## src/rtl/traffic_light_ctrl_p.sv

```systemverilog
// Two-way intersection controller with configurable phase lengths, a tick
// prescaler, a latched pedestrian request served in an all-red WALK phase,
// and a night-time flashing-yellow mode. Lamps are {red,yellow,green}.
module traffic_light_ctrl_p #(
  parameter int unsigned TICK_DIV   = 1,
  parameter int unsigned CNT_W      = 16,
  parameter int unsigned GREEN_NS   = 50,
  parameter int unsigned GREEN_EW   = 50,
  parameter int unsigned YELLOW     = 10,
  parameter int unsigned ALL_RED    = 2,
  parameter int unsigned WALK       = 20,
  parameter int unsigned FLASH_HALF = 5
) (
  input  logic       clk,
  input  logic       reset,
  input  logic       ped_req,
  input  logic       flash_mode,
  output logic [2:0] NS_light,
  output logic [2:0] EW_light,
  output logic       walk,
  output logic       ped_pending,
  output logic [2:0] state_o
);

  typedef enum logic [2:0] {
    NS_GREEN  = 3'd0,
    NS_YELLOW = 3'd1,
    ALL_RED_1 = 3'd2,
    EW_GREEN  = 3'd3,
    EW_YELLOW = 3'd4,
    ALL_RED_2 = 3'd5,
    PED_WALK  = 3'd6,
    FLASH     = 3'd7
  } state_t;

  localparam logic [2:0] LAMP_RED    = 3'b100;
  localparam logic [2:0] LAMP_YELLOW = 3'b010;
  localparam logic [2:0] LAMP_GREEN  = 3'b001;
  localparam logic [2:0] LAMP_DARK   = 3'b000;

  localparam logic [CNT_W-1:0] TICK_M1     = CNT_W'(TICK_DIV - 1);
  localparam logic [CNT_W-1:0] GREEN_NS_M1 = CNT_W'(GREEN_NS - 1);
  localparam logic [CNT_W-1:0] GREEN_EW_M1 = CNT_W'(GREEN_EW - 1);
  localparam logic [CNT_W-1:0] YELLOW_M1   = CNT_W'(YELLOW - 1);
  localparam logic [CNT_W-1:0] ALL_RED_M1  = CNT_W'(ALL_RED - 1);
  localparam logic [CNT_W-1:0] WALK_M1     = CNT_W'(WALK - 1);
  localparam logic [CNT_W-1:0] FLASH_M1    = CNT_W'(FLASH_HALF - 1);

  state_t           state_q, state_d;
  logic [CNT_W-1:0] presc_q;
  logic [CNT_W-1:0] timer_q, timer_d;
  logic [CNT_W-1:0] dur_m1;
  logic             flash_on_q, flash_on_d;
  logic             ped_q, ped_d;
  logic             tick;
  logic [2:0]       ns_q, ew_q;
  logic             walk_q;

  // Lamp pattern for a given state; flash phase only matters in FLASH.
  function automatic logic [6:0] lamp_decode(input state_t s, input logic on);
    logic [6:0] r;
    r = {LAMP_RED, LAMP_RED, 1'b0};
    case (s)
      NS_GREEN:  r = {LAMP_GREEN,  LAMP_RED,    1'b0};
      NS_YELLOW: r = {LAMP_YELLOW, LAMP_RED,    1'b0};
      EW_GREEN:  r = {LAMP_RED,    LAMP_GREEN,  1'b0};
      EW_YELLOW: r = {LAMP_RED,    LAMP_YELLOW, 1'b0};
      PED_WALK:  r = {LAMP_RED,    LAMP_RED,    1'b1};
      FLASH:     r = on ? {LAMP_YELLOW, LAMP_YELLOW, 1'b0}
                        : {LAMP_DARK,   LAMP_DARK,   1'b0};
      default:   r = {LAMP_RED,    LAMP_RED,    1'b0};
    endcase
    return r;
  endfunction

  // Tick fires on the prescaler wrap cycle, so every cycle when TICK_DIV=1.
  always_comb begin
    tick = (presc_q == TICK_M1);
  end

  // Free-running prescaler that wraps at TICK_DIV-1.
  always_ff @(posedge clk or negedge reset) begin
    if (!reset) presc_q <= '0;
    else        presc_q <= tick ? '0 : presc_q + CNT_W'(1);
  end

  // Duration of the current state in ticks, minus one.
  always_comb begin
    dur_m1 = GREEN_NS_M1;
    case (state_q)
      NS_GREEN:             dur_m1 = GREEN_NS_M1;
      NS_YELLOW, EW_YELLOW: dur_m1 = YELLOW_M1;
      ALL_RED_1, ALL_RED_2: dur_m1 = ALL_RED_M1;
      EW_GREEN:             dur_m1 = GREEN_EW_M1;
      PED_WALK:             dur_m1 = WALK_M1;
      FLASH:                dur_m1 = FLASH_M1;
      default:              dur_m1 = GREEN_NS_M1;
    endcase
  end

  // Next-state, timer, flash phase and pedestrian latch; flash_mode and the
  // latched request are only consulted at the end of a clearance or off-phase.
  always_comb begin
    state_d    = state_q;
    timer_d    = timer_q;
    flash_on_d = flash_on_q;
    if (tick) begin
      if (timer_q == dur_m1) begin
        timer_d = '0;
        case (state_q)
          NS_GREEN:  state_d = NS_YELLOW;
          NS_YELLOW: state_d = ALL_RED_1;
          ALL_RED_1: begin
            if (flash_mode) begin
              state_d    = FLASH;
              flash_on_d = 1'b1;
            end else begin
              state_d = EW_GREEN;
            end
          end
          EW_GREEN:  state_d = EW_YELLOW;
          EW_YELLOW: state_d = ALL_RED_2;
          ALL_RED_2: begin
            if (flash_mode) begin
              state_d    = FLASH;
              flash_on_d = 1'b1;
            end else if (ped_q) begin
              state_d = PED_WALK;
            end else begin
              state_d = NS_GREEN;
            end
          end
          PED_WALK:  state_d = NS_GREEN;
          FLASH: begin
            if (flash_on_q)      flash_on_d = 1'b0;
            else if (flash_mode) flash_on_d = 1'b1;
            else                 state_d    = ALL_RED_2;
          end
          default:   state_d = NS_GREEN;
        endcase
      end else begin
        timer_d = timer_q + CNT_W'(1);
      end
    end
    if (state_d == PED_WALK && state_q != PED_WALK) ped_d = 1'b0;
    else if (state_q != PED_WALK && ped_req)        ped_d = 1'b1;
    else                                            ped_d = ped_q;
  end

  // Controller state and lamp registers, lamps loaded from the next state.
  always_ff @(posedge clk or negedge reset) begin
    if (!reset) begin
      state_q    <= NS_GREEN;
      timer_q    <= '0;
      flash_on_q <= 1'b0;
      ped_q      <= 1'b0;
      ns_q       <= LAMP_GREEN;
      ew_q       <= LAMP_RED;
      walk_q     <= 1'b0;
    end else begin
      state_q    <= state_d;
      timer_q    <= timer_d;
      flash_on_q <= flash_on_d;
      ped_q      <= ped_d;
      {ns_q, ew_q, walk_q} <= lamp_decode(state_d, flash_on_d);
    end
  end

  assign NS_light    = ns_q;
  assign EW_light    = ew_q;
  assign walk        = walk_q;
  assign ped_pending = ped_q;
  assign state_o     = state_q;

endmodule

```

## config.mk

```make
export PLATFORM = ihp-sg13g2
export DESIGN_NAME = traffic_light_ctrl_p
export DESIGN_NICKNAME = d
export VERILOG_FILES = /design/src/rtl/traffic_light_ctrl_p.sv
export SDC_FILE = /design/constraint.sdc
export NUM_CORES = 1
export LEC_CHECK = 0
export BUFFER_PORTS_ARGS = -buffer_cell sg13g2_buf_1
export CAP_MARGIN = 20
export CORE_MARGIN = 25
export CORE_UTILIZATION = 51
export DETAILED_ROUTE_END_ITERATION = 8
export PLACE_DENSITY = 0.71
export REMOVE_ABC_BUFFERS = 1
export SETUP_SLACK_MARGIN = 0.1
export SYNTH_ARGS = -nofsm -noshare
export SYNTH_HDL_FRONTEND = slang
export SYNTH_SLANG_ARGS = --single-unit
```

## constraint.sdc

```tcl
create_clock -name clk -period 3.57 [get_ports clk]
set_input_delay 0.5355 -clock clk [delete_from_list [all_inputs] [get_ports clk]]
set_output_delay 0.5355 -clock clk [all_outputs]
set_load 0.01 [all_outputs]
```

After elaboration in Yosys (flattened, before gate mapping)
Memory sizes are Yosys's and may differ from the RTL's.
Cells that the tools add are included.
{"block": "classes", "reduce_logical": 7, "n_mux": 20, "eq_ne": 14, "add_sub_neg": 2}
{"op": "case mux 7 bit (6 select lines)", "n": 1}
{"op": "adder 16 x 1 -> 16 bit, second input constant", "n": 2}
{"op": "two-way mux 16 bit", "n": 2}
{"op": "case mux 3 bit (8 select lines)", "n": 1}
{"op": "== test 3 bit, second input constant", "n": 7}
{"op": "two-way mux 3 bit", "n": 7}
{"op": "== test 16 bit", "n": 1}
{"op": "logical NOT 16 bit", "n": 1}
{"op": "== test 3 x 2 -> 1 bit, second input constant", "n": 3}
{"op": "two-way mux 1 bit", "n": 7}
{"op": "== test 3 x 1 -> 1 bit, second input constant", "n": 2}
{"op": "logical NOT 3 bit", "n": 2}
{"op": "two-way mux 6 bit", "n": 1}
{"op": "!= test 3 bit, second input constant", "n": 1}
{"op": "logical AND 1 bit", "n": 2}
{"op": "case mux 1 bit (2 select lines)", "n": 1}
{"op": "nonzero test 2 bit", "n": 1}
{"op": "OR reduction 2 bit", "n": 1}
{"block": "totals", "in_bits": 4, "mem_bits_ro": 48, "n_memories": 1, "ff_bits": 44, "output_inout_bits": 11, "word_cells": 52}
{"name": "(name not given)", "depth": 8, "word_bits": 6, "rd": 1, "rd_ports_with_merged_regs": 0, "write_ports": 0, "line_no": "90", "source": "case (state_q)"}

Depth between registers and ports, before layout
Gate-level depths: netlist of run 1.
{"block": "depth", "ltp_word": 8, "depth_mapped": 11, "ltp_nobuf": 8}

Worst setup path before layout of run 1
Ideal clock, no wire load.
{"block": "synth_timing", "kind": "register to register", "from": "register presc_q[0]", "to": "register ns_q[1] (netlist: NS_light[1])", "setup_slack_ns": 1.925, "stages_incl_launch_ff": 11, "required_ns": 3.443, "t_arrival_ns": 1.518, "period_less_slack_ns": 1.645, "path_buffers": 2, "cell_sequence": "dfrbpq_1 nor4_2 and4_1 buf_8 and4_1 nand3_1 nor2_2 a221oi_1 buf_4 or4_1 a21oi_2"}
{"block": "synth_via", "elab_chain_cells": 4}
{"item": "start: declaration", "line_no": "50", "source": "logic [CNT_W-1:0] presc_q;"}
{"item": "start signal: assignment", "line_no": "84", "source": "else presc_q <= tick ? '0 : presc_q + CNT_W'(1);"}
{"item": "logical NOT 16 bit (*)", "line_no": "78", "source": "tick = (presc_q == TICK_M1);"}
{"item": "two-way mux 3 bit / two-way mux 1 bit (equally long branches)", "line_no": "107", "source": "if (tick) begin"}
{"item": "== test 3 bit (tied with other cells)", "line_no": "63", "source": "case (s)"}
{"item": "case mux 7 bit (6 select lines) (*)", "line_no": "63"}
{"item": "end signal: assignment", "line_no": "165", "source": "{ns_q, ew_q, walk_q} <= lamp_decode(state_d, flash_on_d);"}
{"item": "end: declaration", "line_no": "56", "source": "logic [2:0] ns_q, ew_q;"}
Mark *: on every way between the ends. The rest lies on a longest branch, timed or not.
A chain may end at the register's enable or synchronous reset.

Worst setup path in the final report of run 1
{"block": "layout_timing", "from": "register state_q[0] (netlist: state_o[0])", "to": "register ns_q[1] (netlist: NS_light[1])"}
{"block": "layout_via", "elab_chain_cells": 7}
{"item": "start: declaration", "line_no": "49", "source": "state_t state_q, state_d;"}
{"item": "start signal: assignment", "line_no": "161", "source": "state_q <= state_d;"}
{"item": "branches (longest 6 deep; another with memory read (8 x 6 bit))"}
{"item": "case mux 7 bit (6 select lines) (*)", "line_no": "63"}
Mark *: on every way between the ends.

==> impl_metrics.toml, run 1 <==
[timing]
worstMarginPinSlew_ns = 0.487
fin_skew_ns = 0.00287
finalCriticalPeriod_ns = 2.24
setup_viol = 0
max_slew_margin_pct = 80.6
fmax_ghz = 0.447
finalSetupTns_ns = 0
holdWs_ns = 0.291
drv_fanout = 0
slew_viol_final = 0
hold_viol = 0
rsz0062_at_grt = "no"
period_share_pct = 62.7

[synth]
yosys.cell_types.count = 36
synth.area.top_cells = "dfrbpq_1 (54%), xnor2_1 (6.9%), xor2_1 (5.1%)"
syn_avg_cell_area_um2 = 19.0
yosysWarningCount = 1
synth_area_um2 = 4020
synth_seq_cells = 44
netlist_instances = 212
seq_area_frac_synth_pct = 53.6
synth_top_area_share_pct = 53.6
yosysTopAreaCell = "dfrbpq_1"

[finish]
nets = 247
num_antenna_cells = 0
stdcell_count = 245
final_cell_mix = "dfrbpq_1 (44), buf_1 (28), xnor2_1 (19)"
syn2layout_area_growth_pct = 5.59
drive_gt1_share_pct = 7.35
mostFrequentLayoutCell = "dfrbpq_1"

[grt]
grt_start_max_net_pins = 9
grt_overflow = 0
grtUsageTotal_pct = 4.41
grt_pass1_wl_mm = 9.57
grt_pass1_vias = 1607
antenna_found_initial = 0

[worst_setup_path]
ff2ff_setup_slack_ns = 1.33
crit_type = "flop to flop"
critPathMaxFanout = 8
crit_required_ns = 3.67
arrival_ns = 2.34
worst_setup_path_end_kind = "flop"
critPathLaunchType = "flop"

[clocking]
clock-sinks = 44
clk_root_buffer_cell = "buf_4"
numCtsBuffers = 9
htree_num_levels = 3
clk_pin_slew_ns = 0.04
cts_setup_buffers = 0
clockBufferDepth = 2
clk_latency_ns = 0.23
cts_resized = 0
ctsHoldBuffers = 0
cts_tree = "built"

[route]
post_drt_wl_per_cell_um = 23.6
drt_wl_total_mm = 5.79
vias = 1520
wl_metal4_um = 90
ant_nets = 0
drt-metal2-wl_mm = 2.92
drt_first_pass_iters = 4
drt_iter0_markers = 56
maxUsedRoutingLayer = "Metal4"
drc = 0
vias_per_cell = 6.20
metal3_wirelength_mm = 2.78

[power]
finalPower_uw = 1320
p_leak_uw = 0.232
vdd_drop_max_mv = 2.60
powerDensity_nw_per_um2 = 312

[floorplan]
core_um2 = 7680
io_pins = 15
taps = 0
dieArea_um2 = 19300
initial_core_util_pct = 52.4
die_x_um = 139
die_h_um = 139
core.rowCount = 23

[placed_design]
gp_congestion = 0.479
io_buffers = 14
dp_hpwl_mm = 4.31
dp.cells = 232

[hold_path]
hold_class = "flop to flop"

[run_status]
status = "completed"

[flow_run]
maxCapViolations = 0
[path summary, 6_finish.rpt]
kind                                         start                      end  cells after the start
max                           state_o[0]$_DFF_PN0_    NS_light[1]$_DFF_PN0_                     11
min                        timer_q[15]$_DFFE_PN0P_  timer_q[15]$_DFFE_PN0P_                      1
max reg2reg                   state_o[0]$_DFF_PN0_    NS_light[1]$_DFF_PN0_                     11
min reg2reg                timer_q[15]$_DFFE_PN0P_  timer_q[15]$_DFFE_PN0P_                      1
max in group asynchronous                    reset     presc_q[5]$_DFF_PN0_                      4
min in group asynchronous                    reset    NS_light[2]$_DFF_PN0_                      1
[per-layer routing]
layer	global-route usage, %	vias to the layer above
Metal5	0	-
Metal3	7.52	24
Metal4	0	0
Metal2	10.4	666
Metal1	-	830
[area by class of cell]
cell class	count	area (µm²)
clock buffer	9	131
clock inverter	4	21.8
fill	421	3430
inverter	11	59.9
multi-input combinational	149	1680
sequential	44	2160
timing repair buffer	28	203
[synthesized netlist by cell type]
library cell and n:
or4_1 2, nor4_2 3, inv_1 11, or2_2 1, nor2_1 16, nand4_1 5
nand2b_1 5, nor3_1 4, or4_2 1, buf_1 1, nor2b_1 3, and3_1 4
nor4_1 5, buf_2 1, buf_8 3, a21oi_2 1, and4_1 8, o21ai_1 8
nand3b_1 4, a221oi_1 1, buf_4 3, nand3_1 9, xnor2_1 19, xor2_1 14
or2_1 1, and4_2 1, a22oi_1 2, or3_2 1, or3_1 1, mux2_1 2
nand2_1 16, nor2_2 1, a21o_1 1, a21oi_1 7, and2_1 3, dfrbpq_1 44
[power by group]
| group | internal (µW) | switching, µW |
|---|---|---|
| Sequential | 774 | 46.1 |
| Clock | 95.9 | 105 |
| Combinational | 128 | 175 |
| Total | 998 | 326 |
[stage by stage]
step                      utilization (%)  setup WS, ns  area (µm²)
after global placement               53.3          1.51        4100
after global routing                 55.3          1.16        4250
after CTS                            55.3          1.36        4250
after detailed placement             53.3          1.37        4100
final                                55.3          1.33        4250
after floorplan                         -          1.85        3890
[sequential cells by signal, summed over array words and instances, names as in the netlist]
register,count
NS_light,3
flash_on_q,1
ped_pending,1
walk,1
presc_q,16
timer_q,16
state_o,3
EW_light,3
[worst max-delay path: stages (launching register included)]
cell and delay [ns]:
dfrbpq_1 0.22, buf_1 0.12, buf_1 0.13, buf_1 0.15, nand3b_1 0.20, or3_2 0.21, o21ai_1 0.06, and3_1 0.20
nand3b_1 0.11, a221oi_1 0.42, or4_1 0.24, a21oi_2 0.06
[logic make-up (layout without fill, tap and decap cells)]
logic type      Yosys count  in the layout  synth area share (%)
compound gates           20             20                  4.96
xor+xnor                 33             33                  11.9
buf+inv                  19             52                  4.74
flops                    44             44                  53.6
mux                       2              2                 0.902
simple gates             94             94                  23.9
Power figures use the tool's default switching activity.
==> run 2: changes to the inputs <==
PLACE_DENSITY = 0.74   (was 0.71)
clock period = 1.9 ns   (was 3.57 ns; I/O delays follow)
==> run 2 against run 1 <==
Hold slack got worse by 0.021 ns; maximum frequency grew 32%; routed wire length down 2.4%; global-route usage down 0.17 points; non-clock buffer count up 11; combinational power increased by 100%; die area unchanged; design area rose by 2.2%; sequential cell count is the same.
==> impl_metrics.toml, run 2 (synthesis results as in run 1) <==
[floorplan]
dieArea_um2 = 19300
taps = 0
die_h_um = 139
initial_core_util_pct = 52.4
core.rowCount = 23
io_pins = 15
die_x_um = 139
core_um2 = 7680

[worst_setup_path]
arrival_ns = 1.80
cp_common_cell = "or4_1"
worst_setup_path_end_kind = "flop"
crit_path_cell_trace = "or4_1 > nor3_1 > and4_1 > nand3_1 > nor2_2 > a221oi_1 > buf_1 > or4_1 > a21oi_2"
critPathMaxFanout = 6
crit_slowest_cell = "dfrbpq_1"
path_buf_inv = 1
r2r_start = "timer_q[9]$_DFFE_PN0P_"
crit_start = "timer_q[9]$_DFFE_PN0P_"
crit_required_ns = 2.00
critPathLaunchType = "flop"
crit_path_max_incr_delay_ns = 0.22
critical_path.top_delay_family = "simple AND/OR/NAND/NOR gates"
crit_type = "flop to flop"

[timing]
period_share_pct = 89.0
finalSetupTns_ns = 0
slew_viol_final = 0
worstMarginPinSlew_ns = 0.218
setup_viol = 0
rsz0062_at_grt = "no"
fmax_ghz = 0.591
max_slew_margin_pct = 91.3
hold_viol = 0
drv_fanout = 0
fin_skew_ns = 0.00463
finalCriticalPeriod_ns = 1.69

[route]
drt-metal2-wl_mm = 2.93
wl_metal4_um = 172
vias_per_cell = 6.13
post_drt_wl_per_cell_um = 22.1
drt_wl_total_mm = 5.65
vias = 1568
drt_iter0_markers = 63
ant_nets = 0
drt_first_pass_iters = 4
metal3_wirelength_mm = 2.55
drc = 0

[power]
p_leak_uw = 0.230
powerDensity_nw_per_um2 = 584
vdd_drop_max_mv = 5.97

[grt]
grt_pass1_wl_mm = 9.41
grt_pass1_vias = 1605
grt_start_max_net_pins = 9
grtUsageTotal_pct = 4.24
antenna_found_initial = 0
grt_overflow = 0

[finish]
drive_gt1_share_pct = 10.5
num_antenna_cells = 0
syn2layout_area_growth_pct = 7.89
reg_top3 = "presc_q x16, timer_q x16"
final_cell_mix = "dfrbpq_1 (42), buf_1 (36), xnor2_1 (19)"
mostFrequentLayoutCell = "dfrbpq_1"
nets = 258
stdcell_count = 256
fillers = 407

[clocking]
clock-sinks = 44
ctsHoldBuffers = 0
clk_root_buffer_cell = "buf_4"
clk_latency_ns = 0.22
cts_tree = "built"
htree_num_levels = 3
clockBufferDepth = 2
numCtsBuffers = 9
clk_pin_slew_ns = 0.04

[placed_design]
io_buffers = 14
dp.cells = 238
dp_hpwl_mm = 4.36
gp_congestion = 0.479

[flow_run]
maxCapViolations = 0

[run_status]
status = "completed"

[hold_path]
hold_class = "primary input to async pin"
## run 2: timing repair
item,4_1_cts,5_1_grt
endpoints found under the setup margin,0,11
hold endpoints to repair,0,0
resized for setup,0,9
setup buffers,0,5
## run 2: metrics by stage
step / power (µW) / area [µm²] / worst slack, ns / hold WS [ns] / utilization (%)
2_1_floorplan: 1940 / 3890 / 0.179 / 0.258 / -
3_3_place_gp: 2130 / 4140 / 0.179 / 0.280 / 53.9
3_5_place_dp: 2140 / 4140 / 0.154 / 0.276 / 53.9
4_1_cts: 2510 / 4290 / 0.144 / 0.259 / 55.9
5_1_grt: 2670 / 4340 / 0.105 / 0.248 / 56.5
6_report: 2540 / 4340 / 0.208 / 0.270 / 56.5
## run 2: area by class of cell
cell class	count	area, µm²	share of cell area, %
Timing Repair Buffer	39	288	6.65
Sequential cell	44	2160	49.7
Clock inverter	4	21.8	0.502
Multi-Input combinational cell	149	1680	38.7
Clock buffer	9	131	3.01
Inverter	11	59.9	1.38
## run 2: path summary, 6_finish.rpt
| check | end | slack, ns | cells past startpoint |
|---|---|---|---|
| max | NS_light[1]$_DFF_PN0_ | 0.21 | 9 |
| min | NS_light[0]$_DFF_PN1_ | 0.27 | 1 |
| max reg2reg | NS_light[1]$_DFF_PN0_ | 0.21 | 9 |
| min reg2reg | timer_q[15]$_DFFE_PN0P_ | 0.29 | 1 |
| max in group asynchronous | presc_q[9]$_DFF_PN0_ | 1.15 | 3 |
| min in group clk | ped_pending$_DFFE_PN0P_ | 0.27 | 3 |
## run 2: worst reg2reg max path: cells and delay by family, from the launching register on
kind / cells / stage delay [ns]
and+or+nand+nor: 6 / 1.02
DFF: 1 / 0.22
AOI/OAI and AO/OA: 2 / 0.22
buffers and inverters: 1 / 0.10
## run 2: power by group
part / internal (µW) / switching, µW / total (µW)
clock: 180 / 195 / 376
combinational: 271 / 338 / 609
sequential: 1460 / 93.6 / 1550
## run 2: layer usage
layer | GRT usage [%] | share of wire (%) | vias up
Metal5 | 0 | 0 | -
Metal4 | 0 | 3.0 | 0
Metal3 | 6.94 | 45 | 31
Metal2 | 10.4 | 52 | 681
Metal1 | - | - | 856
==> run 3: changes to the inputs <==
ABC_AREA = 1   (was not set)
CELL_PAD_IN_SITES_DETAIL_PLACEMENT = 0   (was not set)
CELL_PAD_IN_SITES_GLOBAL_PLACEMENT = 1   (was not set)
CORE_UTILIZATION = 43   (was 51)
PLACE_DENSITY = not set   (was 0.74)
PLACE_DENSITY_LB_ADDON = 0.1   (was not set)
==> run 3 against run 2 <==
Setup slack improved by 0.080 ns; sequential share of layout area is 1.6 points lower; combinational power grew 27%; area after synthesis rose by 2.4%; count of clock-buffer cells in the layout stayed put; total power increased by 9.1%; critical endpoint is now presc_q[15]$_DFF_PN0_; largest cell class unchanged; largest power group unchanged.
==> impl_metrics.toml, run 3 <==
[worst_setup_path]
crit_path_cell_trace = "nand2_2 > nor3_2 > nand4_1 > nor3_2 > nand4_1 > nor3_2 > nand2_1 > nand2_1 > nand2_1"
crit_start = "presc_q[0]$_DFF_PN0_"
critPathLaunchType = "flop"
worst_setup_path_end_kind = "flop"
arrival_ns = 1.73
r2r_start = "presc_q[0]$_DFF_PN0_"
critical_path.top_delay_family = "simple AND/OR/NAND/NOR gates"
critPathMaxFanout = 5
crit_path_max_incr_delay_ns = 0.25
crit_slowest_cell = "nand4_1"
crit_type = "flop to flop"
path_buf_inv = 0
crit_required_ns = 2.02

[clocking]
ctsHoldBuffers = 0
clk_latency_ns = 0.23
htree_num_levels = 3
clock-sinks = 44
cts_tree = "built"
clk_pin_slew_ns = 0.04
numCtsBuffers = 9
clk_root_buffer_cell = "buf_4"
clockBufferDepth = 2
cts_resized = 0

[synth]
yosysWarningCount = 1
synth_top_area_share_pct = 52.3
yosysMostFrequentCell = "nor2_1"
synth_seq_cells = 44
seq_area_frac_synth_pct = 52.3
netlist_instances = 270
syn_avg_cell_area_um2 = 15.3
synth_area_um2 = 4120
synth.area.top_cells = "dfrbpq_1 (52%), nor2_1 (8.1%), nand2_1 (7.8%)"
yosys.cell_types.count = 24
synthFlopType = "dfrbpq_1"
yosysTopAreaCell = "dfrbpq_1"
synth.top_cells.by_count = "nor2_1 (46), dfrbpq_1 (44), nand2_1 (44)"

[route]
drc = 0
vias_per_cell = 5.41
post_drt_wl_per_cell_um = 18.9
vias = 1699
ant_nets = 0
drt_wl_total_mm = 5.92
drt_iter0_markers = 65
drt_first_pass_iters = 4

[grt]
grtUsageTotal_pct = 4.11
grt_overflow = 0
grt_pass1_wl_mm = 10.1
antenna_found_initial = 0
grt_pass1_vias = 1743
grt_start_max_net_pins = 9

[timing]
worstMarginPinSlew_ns = 0.255
setup_viol = 0
holdWs_ns = 0.287
period_share_pct = 84.8
hold_viol = 0
fmax_ghz = 0.621
setup_ws_ns = 0.289
fin_skew_ns = 0.00378
finalCriticalPeriod_ns = 1.61
drv_fanout = 0
rsz0062_at_grt = "no"
max_slew_margin_pct = 89.8
finalSetupTns_ns = 0
slew_viol_final = 0

[floorplan]
io_pins = 15
die_h_um = 148
initial_core_util_pct = 45.0
core_um2 = 9160
die_x_um = 148
core.rowCount = 25
taps = 0
dieArea_um2 = 21900

[placed_design]
io_buffers = 14
gp_congestion = 0.492
dpl_worst_slack_ns = 0.259
dp_hpwl_mm = 4.64
placed_area_um2 = 4250

[finish]
fillers = 543
mostFrequentLayoutCell = "nor2_1"
num_antenna_cells = 0
nets = 316
final_core_util_pct = 48.9
syn2layout_area_growth_pct = 8.77
drive_gt1_share_pct = 8.92
fin_area_um2 = 4480
reg_top3 = "presc_q x16, timer_q x16"
final_cell_mix = "nor2_1 (46), dfrbpq_1 (44), nand2_1 (44)"

[power]
switching_share_pct = 28.0
switchingPower_uw = 775
clkPwrFrac_pct = 13.9
seqPwrFrac_pct = 58.1
power_frac_comb_pct = 28.1
internal_power_uw = 1990
vdd_drop_max_mv = 8.58
powerDensity_nw_per_um2 = 618
p_leak_uw = 0.310

[hold_path]
hold_class = "flop to flop"
hp-start = "presc_q[0]$_DFF_PN0_"

[flow_run]
maxCapViolations = 0

[run_status]
status = "completed"
==> run 3: per-layer routing <==
layer	up-vias	track usage (%)	routed length, µm
Metal3	12	6.62	2730
Metal5	-	0	0
Metal1	971	-	-
Metal4	0	0	22
Metal2	716	10.2	3170
==> run 3: worst reg2reg max path: stages, from the launching register on <==
cell and delay [ns]:
dfrbpq_1 0.21, nand2_2 0.09, nor3_2 0.16, nand4_1 0.25, nor3_2 0.20, nand4_1 0.25, nor3_2 0.18, nand2_1 0.08
nand2_1 0.04, nand2_1 0.04
==> run 3: power by group through the flow <==
stage / combinational [µW] / sequential, µW / clock (µW)
floorplan: 549 / 1630 / 0
global placement: 784 / 1630 / 0
detailed placement: 776 / 1630 / 0
CTS: 781 / 1610 / 401
global route: 900 / 1630 / 435
finish: 776 / 1610 / 384
==> run 3: timing repair <==
item                                   4_1_cts  5_1_grt
endpoints found under the hold margin        0        0
setup buffers                                0        9
setup endpoints to repair                    0        7
==> run 3: stage by stage <==
stage | instances | power [µW]
5_1_grt | 314 | 2960
2_1_floorplan | 268 | 2170
4_1_cts | 305 | 2790
3_3_place_gp | 292 | 2410
3_5_place_dp | 292 | 2400
6_report | 314 | 2770
==> run 3: final cells by class <==
type	count	area [µm²]	area share [%]
Clock buffer	9	131	2.92
Multi-Input combinational cell	186	1710	38.1
Inverter	38	210	4.70
Sequential cell	44	2160	48.1
Timing Repair Buffer	33	256	5.71
Clock inverter	4	21.8	0.486
==> run 3: path summary, 6_finish.rpt <==
check	to	slack (ns)	cells after the start
min in group asynchronous	presc_q[9]$_DFF_PN0_	0.38	1
hold reg to reg	presc_q[0]$_DFF_PN0_	0.29	1
setup reg to reg	presc_q[15]$_DFF_PN0_	0.29	9
hold / removal	presc_q[0]$_DFF_PN0_	0.29	1
setup / recovery	presc_q[15]$_DFF_PN0_	0.29	9
max in group asynchronous	timer_q[5]$_DFFE_PN0P_	1.05	3
==> run 3: cell families (layout without fill, tap and decap cells) <==
kind of cell / after synthesis / count (layout) / synth area share (%)
compound gates: 18 / 18 / 4.31
xor+xnor: 18 / 18 / 6.34
buf+inv: 40 / 84 / 6.26
flops: 44 / 44 / 52.3
simple gates: 150 / 150 / 30.7
